$ cat config.mk
export PLATFORM = ihp-sg13g2
export DESIGN_NAME = pipeline_hazard_ctrl
export DESIGN_NICKNAME = d
export VERILOG_FILES = /design/src/rtl/pipeline_hazard_ctrl_pkg.sv /design/src/rtl/pipeline_hazard_ctrl_sat_counter.sv /design/src/rtl/pipeline_hazard_ctrl.sv
export SDC_FILE = /design/constraint.sdc
export NUM_CORES = 1
export LEC_CHECK = 0
export BUFFER_PORTS_ARGS = -buffer_cell sg13g2_buf_2
export CAP_MARGIN = 20
export CORE_MARGIN = 24
export CORE_UTILIZATION = 54
export DETAILED_ROUTE_END_ITERATION = 8
export PLACE_DENSITY = 0.92
export SYNTH_ARGS = -nofsm -noshare
export SYNTH_HDL_FRONTEND = slang
export SYNTH_HIERARCHICAL = 1
export SYNTH_SLANG_ARGS = --single-unit
$ cat constraint.sdc
create_clock -name clk -period 2.5 [get_ports clk]
set_clock_uncertainty 0.1 [all_clocks]
set_input_delay 0.25 -clock clk [delete_from_list [all_inputs] [get_ports clk]]
set_output_delay 0.25 -clock clk [all_outputs]
set_load 0.1 [all_outputs]
$ cat src/rtl/pipeline_hazard_ctrl_pkg.sv
// Shared types and defaults for the pipeline stall/flush sequencer.
// The sequencer only needs to remember whether a wrong-path fetch is still outstanding.
package pipeline_hazard_ctrl_pkg;

    typedef enum logic {
        ST_RUN  = 1'b0,
        ST_DROP = 1'b1
    } hz_state_e;

    localparam int REG_ADDR_W_DEF = 5;
    localparam int CNT_W_DEF      = 32;

endpackage

$ cat src/rtl/pipeline_hazard_ctrl_sat_counter.sv
// Saturating event counter: +1 per cycle with inc_i, sticks at all-ones, cleared by reset.
// Count is registered, so it is visible one cycle after the counted event.
module hazard_sat_counter #(
    parameter int CNT_W = 32
) (
    input  logic             clk,
    input  logic             rst_n,
    input  logic             inc_i,
    output logic [CNT_W-1:0] cnt_o
);

    logic [CNT_W-1:0] cnt_q;
    logic [CNT_W-1:0] cnt_d;

    always_comb begin
        cnt_d = cnt_q;
        if (inc_i && (cnt_q != '1)) begin
            cnt_d = cnt_q + 1'b1;
        end
    end

    always_ff @(posedge clk or negedge rst_n) begin
        if (!rst_n) begin
            cnt_q <= '0;
        end else begin
            cnt_q <= cnt_d;
        end
    end

    assign cnt_o = cnt_q;

endmodule

$ cat src/rtl/pipeline_hazard_ctrl.sv
// Central stall/flush sequencer: turns memory waits, taken branches and load-use hazards
// into per-stage controls (combinational, zero latency) and keeps saturating stall/flush counts.
module pipeline_hazard_ctrl
    import pipeline_hazard_ctrl_pkg::*;
#(
    parameter int REG_ADDR_W = REG_ADDR_W_DEF,
    parameter int CNT_W      = CNT_W_DEF
) (
    input  logic                  clk,
    input  logic                  rst_n,
    input  logic                  imem_busywait_i,
    input  logic                  dmem_busywait_i,
    input  logic                  branch_taken_i,
    input  logic [REG_ADDR_W-1:0] id_rs1_i,
    input  logic [REG_ADDR_W-1:0] id_rs2_i,
    input  logic                  id_use_rs1_i,
    input  logic                  id_use_rs2_i,
    input  logic [REG_ADDR_W-1:0] ex_rd_i,
    input  logic                  ex_mem_read_i,
    output logic                  pc_stall_o,
    output logic                  pc_sel_o,
    output logic                  if_id_stall_o,
    output logic                  if_id_flush_o,
    output logic                  id_ex_stall_o,
    output logic                  id_ex_bubble_o,
    output logic                  ex_mem_stall_o,
    output logic                  mem_wb_stall_o,
    output logic [CNT_W-1:0]      stall_cnt_o,
    output logic [CNT_W-1:0]      flush_cnt_o
);

    hz_state_e state_q;
    hz_state_e state_d;
    logic      load_use;

    // x0 is hardwired zero, so a load targeting it can never feed a dependent.
    assign load_use = ex_mem_read_i && (ex_rd_i != '0) &&
                      ((id_use_rs1_i && (id_rs1_i == ex_rd_i)) ||
                       (id_use_rs2_i && (id_rs2_i == ex_rd_i)));

    always_comb begin
        state_d        = state_q;
        pc_stall_o     = 1'b0;
        pc_sel_o       = 1'b0;
        if_id_stall_o  = 1'b0;
        if_id_flush_o  = 1'b0;
        id_ex_stall_o  = 1'b0;
        id_ex_bubble_o = 1'b0;
        ex_mem_stall_o = 1'b0;
        mem_wb_stall_o = 1'b0;

        if (!rst_n) begin
            if_id_flush_o  = 1'b1;
            id_ex_bubble_o = 1'b1;
        end else if (dmem_busywait_i) begin
            // Whole pipe frozen; a branch resolved in EX simply waits with it.
            pc_stall_o     = 1'b1;
            if_id_stall_o  = 1'b1;
            id_ex_stall_o  = 1'b1;
            ex_mem_stall_o = 1'b1;
            mem_wb_stall_o = 1'b1;
            if_id_flush_o  = (state_q == ST_DROP);
        end else if (branch_taken_i) begin
            pc_sel_o       = 1'b1;
            if_id_flush_o  = 1'b1;
            id_ex_bubble_o = 1'b1;
            state_d        = imem_busywait_i ? ST_DROP : ST_RUN;
        end else if (state_q == ST_DROP) begin
            // Wrong-path word still in flight: discard it, including on the cycle it returns.
            pc_stall_o     = 1'b1;
            if_id_flush_o  = 1'b1;
            id_ex_bubble_o = 1'b1;
            if (!imem_busywait_i) begin
                state_d = ST_RUN;
            end
        end else if (load_use || imem_busywait_i) begin
            pc_stall_o     = 1'b1;
            if_id_stall_o  = 1'b1;
            id_ex_bubble_o = 1'b1;
        end
    end

    always_ff @(posedge clk or negedge rst_n) begin
        if (!rst_n) begin
            state_q <= ST_RUN;
        end else begin
            state_q <= state_d;
        end
    end

    hazard_sat_counter #(.CNT_W(CNT_W)) u_stall_cnt (
        .clk   (clk),
        .rst_n (rst_n),
        .inc_i (pc_stall_o),
        .cnt_o (stall_cnt_o)
    );

    hazard_sat_counter #(.CNT_W(CNT_W)) u_flush_cnt (
        .clk   (clk),
        .rst_n (rst_n),
        .inc_i (if_id_flush_o),
        .cnt_o (flush_cnt_o)
    );

endmodule
; ---- Word level (Yosys, flattened, before mapping)
; Index checks and enable logic that the tools add are counted.
[op_classes]
add_sub_neg = 2
n_eq_ne = 4
mux = 24
bitwise_logic = 1
reduce_logical = 10
[op_table]
columns = cell, count
row1 = $add A32 B1 Y32 const B, 2
row2 = $ne A32 B32 Y1 const B, 2
row3 = $mux W1, 24
row4 = $eq A5 B5 Y1, 2
row5 = $logic_and A1 B1 Y1, 6
row6 = $reduce_bool A5 Y1, 1
row7 = $logic_or A1 B1 Y1, 2
row8 = $reduce_and A2 Y1, 1
row9 = $not A1 Y1, 1
[word_totals]
register_bits = 65
in_bits = 23
output_inout_bits = 72
elab_cells = 44

; ---- Logic depth before layout (Yosys ltp)
; Gate-level depths: netlist (run 1).
[logic_depth]
ltp_word = 11
ltp_mapped = 9
depth_no_buf = 9

; ---- Cells and area by module
; The synthesis (run 1) kept the hierarchy.
[modules_own_cells]
columns = module, n_inst, cells_per_inst, area_per_inst_um2, seq_area_each_um2
row1 = hazard_sat_counter, 2, 150, 2794.1, 1567.6
row2 = pipeline_hazard_ctrl, 1, 41, 493.5, 49.0

; ---- Worst setup path before layout (run 1)
; Ideal clock, no wire load.
[synth_path]
path_kind = input-to-reg
startpoint = input id_rs2_i[3]
endpoint = register u_stall_cnt.cnt_q[30], in the netlist u_stall_cnt/cnt_o[30]
setup_time_ns = 0.124
t_arrival_ns = 2.503
required_time_ns = 2.276
slack_ns = -0.227
cell_stages = 9
path_buffers = 0
cell_sequence = xor2_1 nor4_2 a22oi_1 o21ai_1 and4_1 nand2_1 nor3_2 nand4_1 mux2_1
[synth_between]
elab_chain_len = 11
[synth_lines]
columns = item, line
row1 = start: declaration, pipeline_hazard_ctrl.sv:15  ; input logic [REG_ADDR_W-1:0] id_rs2_i,
row2 = $eq A5 B5 Y1, pipeline_hazard_ctrl.sv:39  ; (id_use_rs2_i && (id_rs2_i == ex_rd_i)));
row3 = $logic_and A1 B1 Y1, pipeline_hazard_ctrl.sv:39
row4 = $logic_or A1 B1 Y1, pipeline_hazard_ctrl.sv:38  ; ((id_use_rs1_i && (id_rs1_i == ex_rd_i)) ||
row5 = $logic_and A1 B1 Y1, pipeline_hazard_ctrl.sv:37  ; assign load_use = ex_mem_read_i && (ex_rd_i != '0) &&
row6 = $logic_or A1 B1 Y1, pipeline_hazard_ctrl.sv:76  ; end else if (load_use || imem_busywait_i) begin
row7 = $mux W1, pipeline_hazard_ctrl.sv:76
row8 = $mux W1, pipeline_hazard_ctrl.sv:68  ; end else if (state_q == ST_DROP) begin
row9 = $mux W1, pipeline_hazard_ctrl.sv:63  ; end else if (branch_taken_i) begin
row10 = $mux W1, pipeline_hazard_ctrl.sv:55  ; end else if (dmem_busywait_i) begin
row11 = $mux W1, pipeline_hazard_ctrl.sv:52  ; if (!rst_n) begin
row12 = via pc_stall_o, pipeline_hazard_ctrl.sv:20  ; output logic pc_stall_o,
row13 = $logic_and A1 B1 Y1, pipeline_hazard_ctrl_sat_counter.sv:17  ; if (inc_i && (cnt_q != '1)) begin
row14 = end signal: assignment, pipeline_hazard_ctrl_sat_counter.sv:26  ; cnt_q <= cnt_d;
row15 = end: declaration, pipeline_hazard_ctrl_sat_counter.sv:12  ; logic [CNT_W-1:0] cnt_q;
; The timed path passes the listed nets, and every way through them passes these cells.
; A chain may end at the register's enable or synchronous reset.

; ---- Worst setup path in the final report (run 1)
[layout_path]
startpoint = input ex_rd_i[3]
endpoint = register u_stall_cnt.cnt_q[30], in the netlist u_stall_cnt/cnt_o[30]
[layout_between]
elab_chain_len = 11
word_cells_on_any_way = 15
classes_between = eq/ne (2) / mux (5) / reduce/logical (8)
[layout_lines]
columns = item, line
row1 = start: declaration, pipeline_hazard_ctrl.sv:18  ; input logic [REG_ADDR_W-1:0] ex_rd_i,
row2 = $eq A5 B5 Y1 (on tied branches), "pipeline_hazard_ctrl.sv:38, pipeline_hazard_ctrl.sv:39"
row3 = $logic_and A1 B1 Y1 (on tied branches), "pipeline_hazard_ctrl.sv:38, pipeline_hazard_ctrl.sv:39"
row4 = $logic_or A1 B1 Y1, pipeline_hazard_ctrl.sv:38
row5 = $logic_and A1 B1 Y1 (*), pipeline_hazard_ctrl.sv:37
row6 = $logic_or A1 B1 Y1 (*), pipeline_hazard_ctrl.sv:76
row7 = $mux W1 (*), pipeline_hazard_ctrl.sv:76
row8 = $mux W1 (*), pipeline_hazard_ctrl.sv:68
row9 = $mux W1 (*), pipeline_hazard_ctrl.sv:63
row10 = $mux W1 (*), pipeline_hazard_ctrl.sv:55
row11 = $mux W1 (*), pipeline_hazard_ctrl.sv:52
row12 = $logic_and A1 B1 Y1 (*), pipeline_hazard_ctrl_sat_counter.sv:17
; Every way passes the cells marked *; elsewhere a longest branch is shown, timed or not.

==> results of run 1 <==
final timing paths:
check,depth (start not counted),end,from
max in group asynchronous,6,u_flush_cnt/cnt_o[8],rst_n
min reg2reg,2,u_stall_cnt/cnt_o[22],u_stall_cnt/cnt_o[22]
max reg2reg,5,u_flush_cnt/cnt_o[2],u_flush_cnt/cnt_o[8]
min,3,state_q,imem_busywait_i
min in group asynchronous,1,u_stall_cnt/cnt_o[23],rst_n
max,10,u_stall_cnt/cnt_o[30],ex_rd_i[3]
flip-flops by register name (all words and copies together), names as in the netlist:
signal             cells
state_q                1
u_stall_cnt/cnt_o     32
u_flush_cnt/cnt_o     32
worst max-delay path, stage by stage:
cell     delay (ns)
buf_2          0.08
xor2_1         0.11
nor4_2         0.14
a22oi_1        0.14
o21ai_1        0.14
and4_1         0.19
nand2_2        0.11
nor3_2         0.21
nand4_1        0.22
mux2_1         0.19
layout by cell type, fill, tap and decap left out, drive strengths merged:
master,instances
nand2,35
xor2,18
or4,4
nand3,26
o21ai,9
dfrbpq,65
and3,2
a22oi,3
nand4,16
and4,8
nor3,14
nor2,26
nor2b,2
mux2,14
a21o,2
and2,9
inv,33
or3,6
a21oi,18
or2,4
xnor2,22
buf,122
nand2b,3
nor4,13
logic make-up (layout without fill, tap and decap cells):
family	Yosys count	in the layout
AND/OR/NAND/NOR	168	168
flip-flops	65	65
XOR/XNOR	40	40
AO/OA/AOI/OAI	32	32
buffers and inverters	22	155
multiplexers	14	14
report_power, final:
group	switching, uW	total [uW]	internal (uW)
combinational	483	617	134
clock	302	802	500
sequential	84.8	1610	1520
total	870	3030	2160
final cells by class:
type | count | area, um2
Clock buffer | 17 | 392
Clock inverter | 15 | 81.6
Fill cell | 500 | 3370
Inverter | 18 | 98.0
Multi-Input combinational cell | 254 | 2770
Sequential cell | 65 | 3180
Timing Repair Buffer | 105 | 934
through the flow:
step                      cells  power [uW]  cell area (um2)
after floorplan             341        2080             6100
after global placement      442        2230             6990
after detailed placement    442        2250             6990
after CTS                   474        3040             7460
after global routing        474        3130             7460
final                       474        3030             7460
synth_stat cells, drive strengths merged:
cell    instances
or3             6
nor2           26
dfrbpq         65
and4            8
or4             4
nand2b          3
nor3           14
a21oi          18
mux2           14
nor4           13
xnor2          22
a22oi           3
nand2          35
and2            9
o21ai           9
nand4          16
buf             4
xor2           18
a21o            2
nand3          26
or2             4
and3            2
inv            18
nor2b           2
per-layer routing:
| metal | vias up | wire length (um) | part of all wire | global-route usage |
|---|---|---|---|---|
| Metal1 | 1511 | - | - | - |
| Metal2 | 1300 | 6960 | 0.54 | 0.201 |
| Metal3 | 81 | 5580 | 0.43 | 0.114 |
| Metal4 | 0 | 400 | 0.031 | 0.00153 |
| Metal5 | - | 0 | 0 | 0 |
==> impl_metrics.tcl, run 1 <==
set metrics [dict create \
    slew_headroom 0.848 \
    crit_fanout 7 \
    synthSimpleGateAreaFrac 0.266 \
    clk_path_buf_depth 2 \
    num_vias 2892 \
    power_density_nw_per_um2 406 \
    syn_nets 364 \
    fp.dieArea_um2 23800 \
    p_leak_uw 0.259 \
    ant_nets 0 \
    cap_violations 0 \
    period_needed_ns 1.67 \
    synth_xor_xnor_area_share 0.0955 \
    peakVddDrop_v 0.00371 \
    setup_viol 0 \
    drv_slew 0 \
    synth_top_area_share 0.524 \
    synth_area_um2 6080 \
    final_nets 484 \
    drc_errors 0 \
    fp.dieW_um 154 \
    core.rowCount 27 \
    taps 0 \
    finalWeightedCongestion 0.605 \
    root_buffer "buf_4" \
    violations "fanout limit" \
    preCtsSetupSlack_ns 0.512 \
    grt_pass1_vias 2984 \
    required_ns 2.61 \
    rrSetupSlack_ns 0.84 \
    timing.final.ws_setup_ns 0.828 \
    hp-class "primary input to flip-flop" \
    core_area_um2 10800 \
    antenna_found_initial 0 \
    area_growth_pct 22.7 \
    synth_cell_types 28 \
    synth_mux_area_frac 0.0418 \
    numCtsBuffers 17 \
    portBuffers 94 \
    cts-resized-gates 0 \
    fmax_ghz 0.598 \
    cp.arrival_ns 1.78 \
    ys_ff_latch 65 \
    finalSetupTns_ns 0 \
    num_antenna_cells 0 \
    clkSinkCount 65 \
    synth-compound-area-share 0.0498 \
    synth_comb_area_leader "simple AND/OR/NAND/NOR gates" \
    layout-drive-gt1-share 0.262 \
    postLayoutCoreUtil 0.689 \
    drtIter0Drc 249 \
    clk_latency_ns 0.34 \
    grt_max_degree 17 \
    cp-end-kind "flip-flop" \
    grt_pass1_wl_um 20600 \
    clkSlewWorstSetupHoldPaths_ns 0.03 \
    seq_area_frac_synth 0.524 \
    start_util 0.562 \
    die_h_um 154 \
    status "finished with violations" \
    dp_hpwl_um 10500 \
    start_kind "primary input" \
    htreeDepth 4 \
    drv_fanout 1 \
    syn_inst 341 \
    rsz0062_at_grt "false" \
    post-cts-setup-buffer-count 0 \
    whs_ns 0.0601 \
    vias_per_cell 6.10 \
    synth_top_area_cell "dfrbpq_1" \
    wl_per_cell_um 27.3 \
    io_pins 95 \
    yosys-top-cells-area "dfrbpq_1, xnor2_1, xor2_1" \
    tritoncts "done" \
    track_usage 0.0767 \
    yosys_warnings 5 \
    syn_avg_cell_area_um2 17.8 \
    firstDrtPassIters 5 \
    worstMarginPinSlew_ns 0.381 \
    overflow 0 \
    final_hold_viol_count 0 \
    postCtsHoldBufs 0 \
    routed_wl_um 12900 \
    period_share 0.669 \
    critPathKind "primary input to flip-flop" \
]
Note: power is estimated with default switching activity, not from simulation.
==> run 2: changes to the inputs <==
--- a/config.mk
+++ b/config.mk
@@ -5,10 +5,11 @@
 export SDC_FILE = /design/constraint.sdc
 export NUM_CORES = 1
 export LEC_CHECK = 0
+export ABC_AREA = 1
 export BUFFER_PORTS_ARGS = -buffer_cell sg13g2_buf_2
 export CAP_MARGIN = 20
 export CORE_MARGIN = 24
-export CORE_UTILIZATION = 54
+export CORE_UTILIZATION = 55
 export DETAILED_ROUTE_END_ITERATION = 8
 export PLACE_DENSITY = 0.92
 export SYNTH_ARGS = -nofsm -noshare
==> constraint.sdc (replaced) <==
create_clock -name clk -period 1.7 [get_ports clk]
set_clock_uncertainty 0.1 [all_clocks]
set_input_delay 0.17 -clock clk [delete_from_list [all_inputs] [get_ports clk]]
set_output_delay 0.17 -clock clk [all_outputs]
set_load 0.1 [all_outputs]
==> run 2 against run 1 <==
Net effect:
- the run ends with fanout limit, setup timing unresolved
- via count increased by 54%
- global-route usage rose by 1.9 points
- synthesized cell count rose by 43%
- utilization is 14 points higher
- first-iteration DRC count grew 81%
- wire length is 53% higher
- power increased by 61%
- worst setup slack worse by 1.2 ns
- area after synthesis rose by 13%
- largest power group unchanged
- highest routed layer is now Metal5
==> impl_metrics.tcl, run 2 <==
set metrics [dict create \
    start_kind "flip-flop" \
    clk_path_buf_depth 2 \
    synth_cell_types 26 \
    ys_ff_latch 65 \
    antenna_found_initial 0 \
    synth_top_area_cell "dfrbpq_1" \
    layout_commonest_cell "buf_1" \
    fillers 402 \
    rsz0062_at_grt "true" \
    overflow 0 \
    worstMarginPinSlew_ns 0.272 \
    cap_violations 0 \
    routed_wl_um 19800 \
    slowest_delay_ns 0.19 \
    portBuffers 94 \
    required_ns 1.81 \
    layout_common_cells "buf_1, buf_2, nand2_2" \
    num_vias 4452 \
    fp.dieW_um 160 \
    start_util 0.583 \
    cp.arrival_ns 2.15 \
    yosys-top-cells-area "dfrbpq_1, nand2_1, nand3_1" \
    wl_per_cell_um 26.8 \
    grt_pass1_wl_um 28000 \
    crit_chain "nand2_2 > nor3_2 > nand4_1 > buf_2 > nor3_2 > nand3_1 > nor3_2 > nand3_1 > nor3_2 > nand4_1 > buf_4 > buf_2 > buf_8 > nand2_2 > xnor2_1" \
    clkSinkCount 65 \
    drv_fanout 1 \
    syn_avg_cell_area_um2 14.2 \
    drtIter0Drc 451 \
    syn_nets 510 \
    period_needed_ns 2.04 \
    area_growth_pct 42.9 \
    cp-end-kind "flip-flop" \
    slew_headroom 0.891 \
    finalWeightedCongestion 0.517 \
    p_leak_uw 0.215 \
    finalSetupTns_ns -17.82 \
    drc_errors 0 \
    violations "fanout limit, setup timing" \
    hp-class "primary input to asynchronous set/reset pin" \
    critPathKind "flip-flop to flip-flop" \
    crit_fanout 8 \
    finalPower_uw 4890 \
    ant_nets 0 \
    io_pins 95 \
    cp_common_cell "nor3_2" \
    htreeDepth 4 \
    rrSetupSlack_ns -0.34 \
    clk_latency_ns 0.34 \
    layout-drive-gt1-share 0.361 \
    status "finished with violations" \
    setup_viol 64 \
    final_hold_viol_count 0 \
    synth.most_common_cell "nand2_1" \
    fmax_ghz 0.491 \
    peakVddDrop_v 0.00601 \
    r2r_end "u_flush_cnt/cnt_o[21]" \
    die_h_um 160 \
    power_density_nw_per_um2 495 \
    seq_area_frac_synth 0.461 \
    core.rowCount 28 \
    root_buffer "buf_4" \
    yosys_warnings 5 \
    synth_top_flop_cell "dfrbpq_1" \
    num_antenna_cells 0 \
    numCtsBuffers 17 \
    r2r-start "u_flush_cnt/cnt_o[1]" \
    final_nets 749 \
    period_share 1.20 \
    grt_pass1_vias 4060 \
    postLayoutCoreUtil 0.833 \
    placed_area_um2 8370 \
    grt_max_degree 17 \
    core_area_um2 11800 \
    cpMaxStageDelayCell "dfrbpq_2" \
    taps 0 \
    fp.dieArea_um2 25600 \
    tritoncts "done" \
    r2r_cells 15 \
    synthTopCellsByCount "nand2_1, dfrbpq_1, inv_1" \
    dp_hpwl_um 12900 \
    timing.final.ws_setup_ns -0.337 \
    syn_inst 487 \
    track_usage 0.0958 \
    synth_top_area_share 0.461 \
    final_area_um2 9860 \
    preCtsSetupSlack_ns -0.190 \
    firstDrtPassIters 4 \
    vias_per_cell 6.02 \
    synth_area_um2 6900 \
    clkSlewWorstSetupHoldPaths_ns 0.03 \
    drv_slew 0 \
]
[run 2: changes by cell type in the layout (fill, tap and decap cells not counted), sizes merged, moves of 11 or more]
cell	delta
a21oi	+11
buf	+131
inv	+39
mux2	-14
nand2	+96
nand3	+16
nand4	-12
nor2b	+28
[run 2: kinds of logic after synthesis]
family,share of synthesized area
AOI/OAI and AO/OA,0.0463
xor gates and xnor gates,0.0757
buffers and inverters,0.0765
DFF,0.461
and+or+nand+nor,0.340
[run 2: area by class of cell]
type                    count  area [um2]  share of cell area
inverters                  57         337              0.0342
multi-input cells         347        3490               0.354
flip-flops and latches     65        3220               0.326
repair buffers            238        2340               0.237
clock inverters            15        81.6             0.00828
clock buffers              17         392              0.0397
[run 2: worst max-delay path by stage]
stage	start	endpoint	slack, ns
floorplan	u_flush_cnt/cnt_o[1]	u_flush_cnt/cnt_o[0]	-0.51
global placement	u_flush_cnt/cnt_o[2]	u_flush_cnt/cnt_o[3]	-0.14
detailed placement	u_flush_cnt/cnt_o[1]	u_flush_cnt/cnt_o[17]	-0.19
CTS	u_flush_cnt/cnt_o[1]	u_flush_cnt/cnt_o[0]	-0.16
global route	u_flush_cnt/cnt_o[1]	u_flush_cnt/cnt_o[20]	-0.48
finish	u_flush_cnt/cnt_o[1]	u_flush_cnt/cnt_o[21]	-0.34
[run 2: critical path, delay by kind of cell (launching register included)]
family / cells / cell delay, ns
xor+xnor: 1 / 0.08
buf+inv: 4 / 0.45
flops: 1 / 0.19
simple gates: 10 / 1.08
[run 2: layer usage]
layer   wire (um)  track usage  up-vias
Metal1          -            -     2089
Metal2      11300        0.277     2039
Metal4       1770      0.00383       12
Metal5         35            0        -
Metal3       6680        0.121      312
[run 2: where the power goes]
group | switching (uW) | internal [uW]
combinational | 940 | 406
clock | 458 | 736
sequential | 64.7 | 2280
[run 2: through the flow]
step | hold WS [ns] | cells
after floorplan | 0.167 | 487
after global placement | 0.183 | 659
after detailed placement | 0.185 | 659
after CTS | 0.142 | 731
after global routing | 0.133 | 739
final | 0.160 | 739
[run 2: repair_timing]
| item | 4_1_cts | 5_1_grt |
|---|---|---|
| pin swaps | 2 | 6 |
| endpoints found under the hold margin | 1 | 0 |
| hold buffers | 2 | 0 |
| gates resized for setup | 71 | 40 |
| setup buffers | 38 | 14 |
| endpoints found under the setup margin | 64 | 64 |
==> run 3: changes to the inputs <==
--- a/config.mk
+++ b/config.mk
@@ -11,6 +11,7 @@
 export CORE_MARGIN = 24
 export CORE_UTILIZATION = 55
 export DETAILED_ROUTE_END_ITERATION = 8
+export MAX_ROUTING_LAYER = Metal4
 export PLACE_DENSITY = 0.92
 export SYNTH_ARGS = -nofsm -noshare
 export SYNTH_HDL_FRONTEND = slang
==> run 3 against run 2 <==
Net effect:
- the run still ends with fanout limit, setup timing unresolved
- sequential share of layout area grew 0.61 points
- non-clock buffer count down 7
- die area unchanged
- final area decreased by 1.8%
- hold slack got worse by 0.0016 ns
- critical path depth unchanged
- utilization is 1.5 points lower
- worst setup slack improved by 0.024 ns
- combinational power hardly changed
- sequential power about the same
- wire length decreased by 6.1%
- maximum frequency is 1.2% higher
- critical endpoint is now u_flush_cnt/cnt_o[17]
- largest power group unchanged
- highest routed layer is now Metal4
==> impl_metrics.tcl, run 3 (synthesized netlist as in run 2, its figures left out) <==
set metrics [dict create \
    fillers 420 \
    wl_metal3_um 6510 \
    track_usage 0.132 \
    cp-end-kind "flip-flop" \
    postLayoutCoreUtil 0.818 \
    hp-class "primary input to asynchronous set/reset pin" \
    crit_fanout 8 \
    io_pins 95 \
    grt_pass1_vias 4076 \
    layout_commonest_cell "buf_1" \
    numCtsBuffers 17 \
    finalSetupTns_ns -14.12 \
    htreeDepth 4 \
    drc_errors 0 \
    grt_max_degree 17 \
    power_density_nw_per_um2 503 \
    status "finished with violations" \
    final_hold_viol_count 0 \
    routed_wl_um 18600 \
    topRoutingLayerUsed "Metal4" \
    p_leak_uw 0.221 \
    final_nets 742 \
    crit_family "simple AND/OR/NAND/NOR gates" \
    critPathKind "flip-flop to flip-flop" \
    layout-drive-gt1-share 0.355 \
    cp.arrival_ns 2.13 \
    start_util 0.583 \
    clkSlewWorstSetupHoldPaths_ns 0.03 \
    portBuffers 94 \
    seq_area_um2 3220 \
    fp.dieArea_um2 25600 \
    metal2_length_um 10800 \
    preCtsSetupSlack_ns -0.190 \
    fmax_ghz 0.497 \
    slew_headroom 0.901 \
    period_needed_ns 2.01 \
    overflow 0 \
    worstMarginPinSlew_ns 0.247 \
    r2r-start "u_flush_cnt/cnt_o[1]" \
    cap_violations 0 \
    slowest_delay_ns 0.19 \
    finalPower_uw 4870 \
    tritoncts "done" \
    wl_per_cell_um 25.4 \
    rsz0062_at_grt "true" \
    fp.dieW_um 160 \
    required_ns 1.82 \
    clkSinkCount 65 \
    peakVddDrop_v 0.00624 \
    num_antenna_cells 0 \
    whs_ns 0.158 \
    crit_chain "nand2_2 > nor3_2 > nand4_1 > buf_2 > nor3_2 > nand3_1 > nor3_2 > nand3_1 > nor3_2 > nand4_1 > buf_4 > nand2_2 > buf_8 > nand2_2 > nand2_2" \
    clk_path_buf_depth 2 \
    ant_nets 0 \
    die_h_um 160 \
    num_vias 4234 \
    core.rowCount 28 \
    area_growth_pct 40.3 \
    drv_fanout 1 \
    clk_latency_ns 0.34 \
    timing.final.ws_setup_ns -0.313 \
    drv_slew 0 \
    dp_hpwl_um 12900 \
    setup_viol 64 \
    root_buffer "buf_4" \
    core_area_um2 11800 \
    drtIter0Drc 330 \
    grt_pass1_wl_um 28100 \
    dr_wl_metal4_um 1300 \
    layout_common_cells "buf_1, buf_2, nand2_2" \
    violations "fanout limit, setup timing" \
    cp_num_buf_inv 3 \
    crit_start "u_flush_cnt/cnt_o[1]" \
    multi_input_area_um2 3490 \
    cpMaxStageDelayCell "dfrbpq_2" \
    taps 0 \
    finalWeightedCongestion 0.641 \
    start_kind "flip-flop" \
    firstDrtPassIters 4 \
    period_share 1.18 \
    antenna_found_initial 0 \
    vias_per_cell 5.78 \
]
-- run 3: path summary, 6_finish.rpt --
kind / end / slack (ns) / cells after the start
worst max-delay path: u_flush_cnt/cnt_o[17] / -0.31 / 15
worst min-delay path: u_flush_cnt/cnt_o[12] / 0.16 / 2
min in group clk: u_stall_cnt/cnt_o[25] / 0.19 / 1
worst min register to register: u_stall_cnt/cnt_o[25] / 0.19 / 1
max in group asynchronous: u_stall_cnt/cnt_o[6] / 0.56 / 5
worst max register to register: u_flush_cnt/cnt_o[17] / -0.31 / 15
-- run 3: through the flow --
stage / area (um2) / std cells
final: 9680 / 732
after global routing: 9680 / 732
after CTS: 9500 / 731
after detailed placement: 8370 / 659
after global placement: 8370 / 659
after floorplan: 6940 / 487
-- run 3: what timing repair did --
action                                  in CTS  in global routing
endpoints found under the setup margin      64                 64
hold buffers                                 2                  0
resized for setup                           71                 33
pin swaps                                    2                  7
endpoints found under the hold margin        1                  0
setup buffers                               38                  7
-- run 3: routing by layer --
metal / up-vias / GRT usage
Metal3: 231 / 0.123
Metal4: 0 / 0.00331
Metal2: 1929 / 0.273
Metal1: 2074 / -
Metal5: - / -
-- run 3: power by group --
| group | internal (uW) | total (uW) | switching, uW |
|---|---|---|---|
| sequential | 2280 | 2340 | 62.5 |
| combinational | 398 | 1340 | 939 |
| clock | 736 | 1190 | 453 |
-- run 3: cell type report --
type                    count  area share
clock buffers              17      0.0405
multi-input cells         347       0.361
flip-flops and latches     65       0.332
repair buffers            231       0.224
inverters                  57      0.0343
clock inverters            15     0.00843
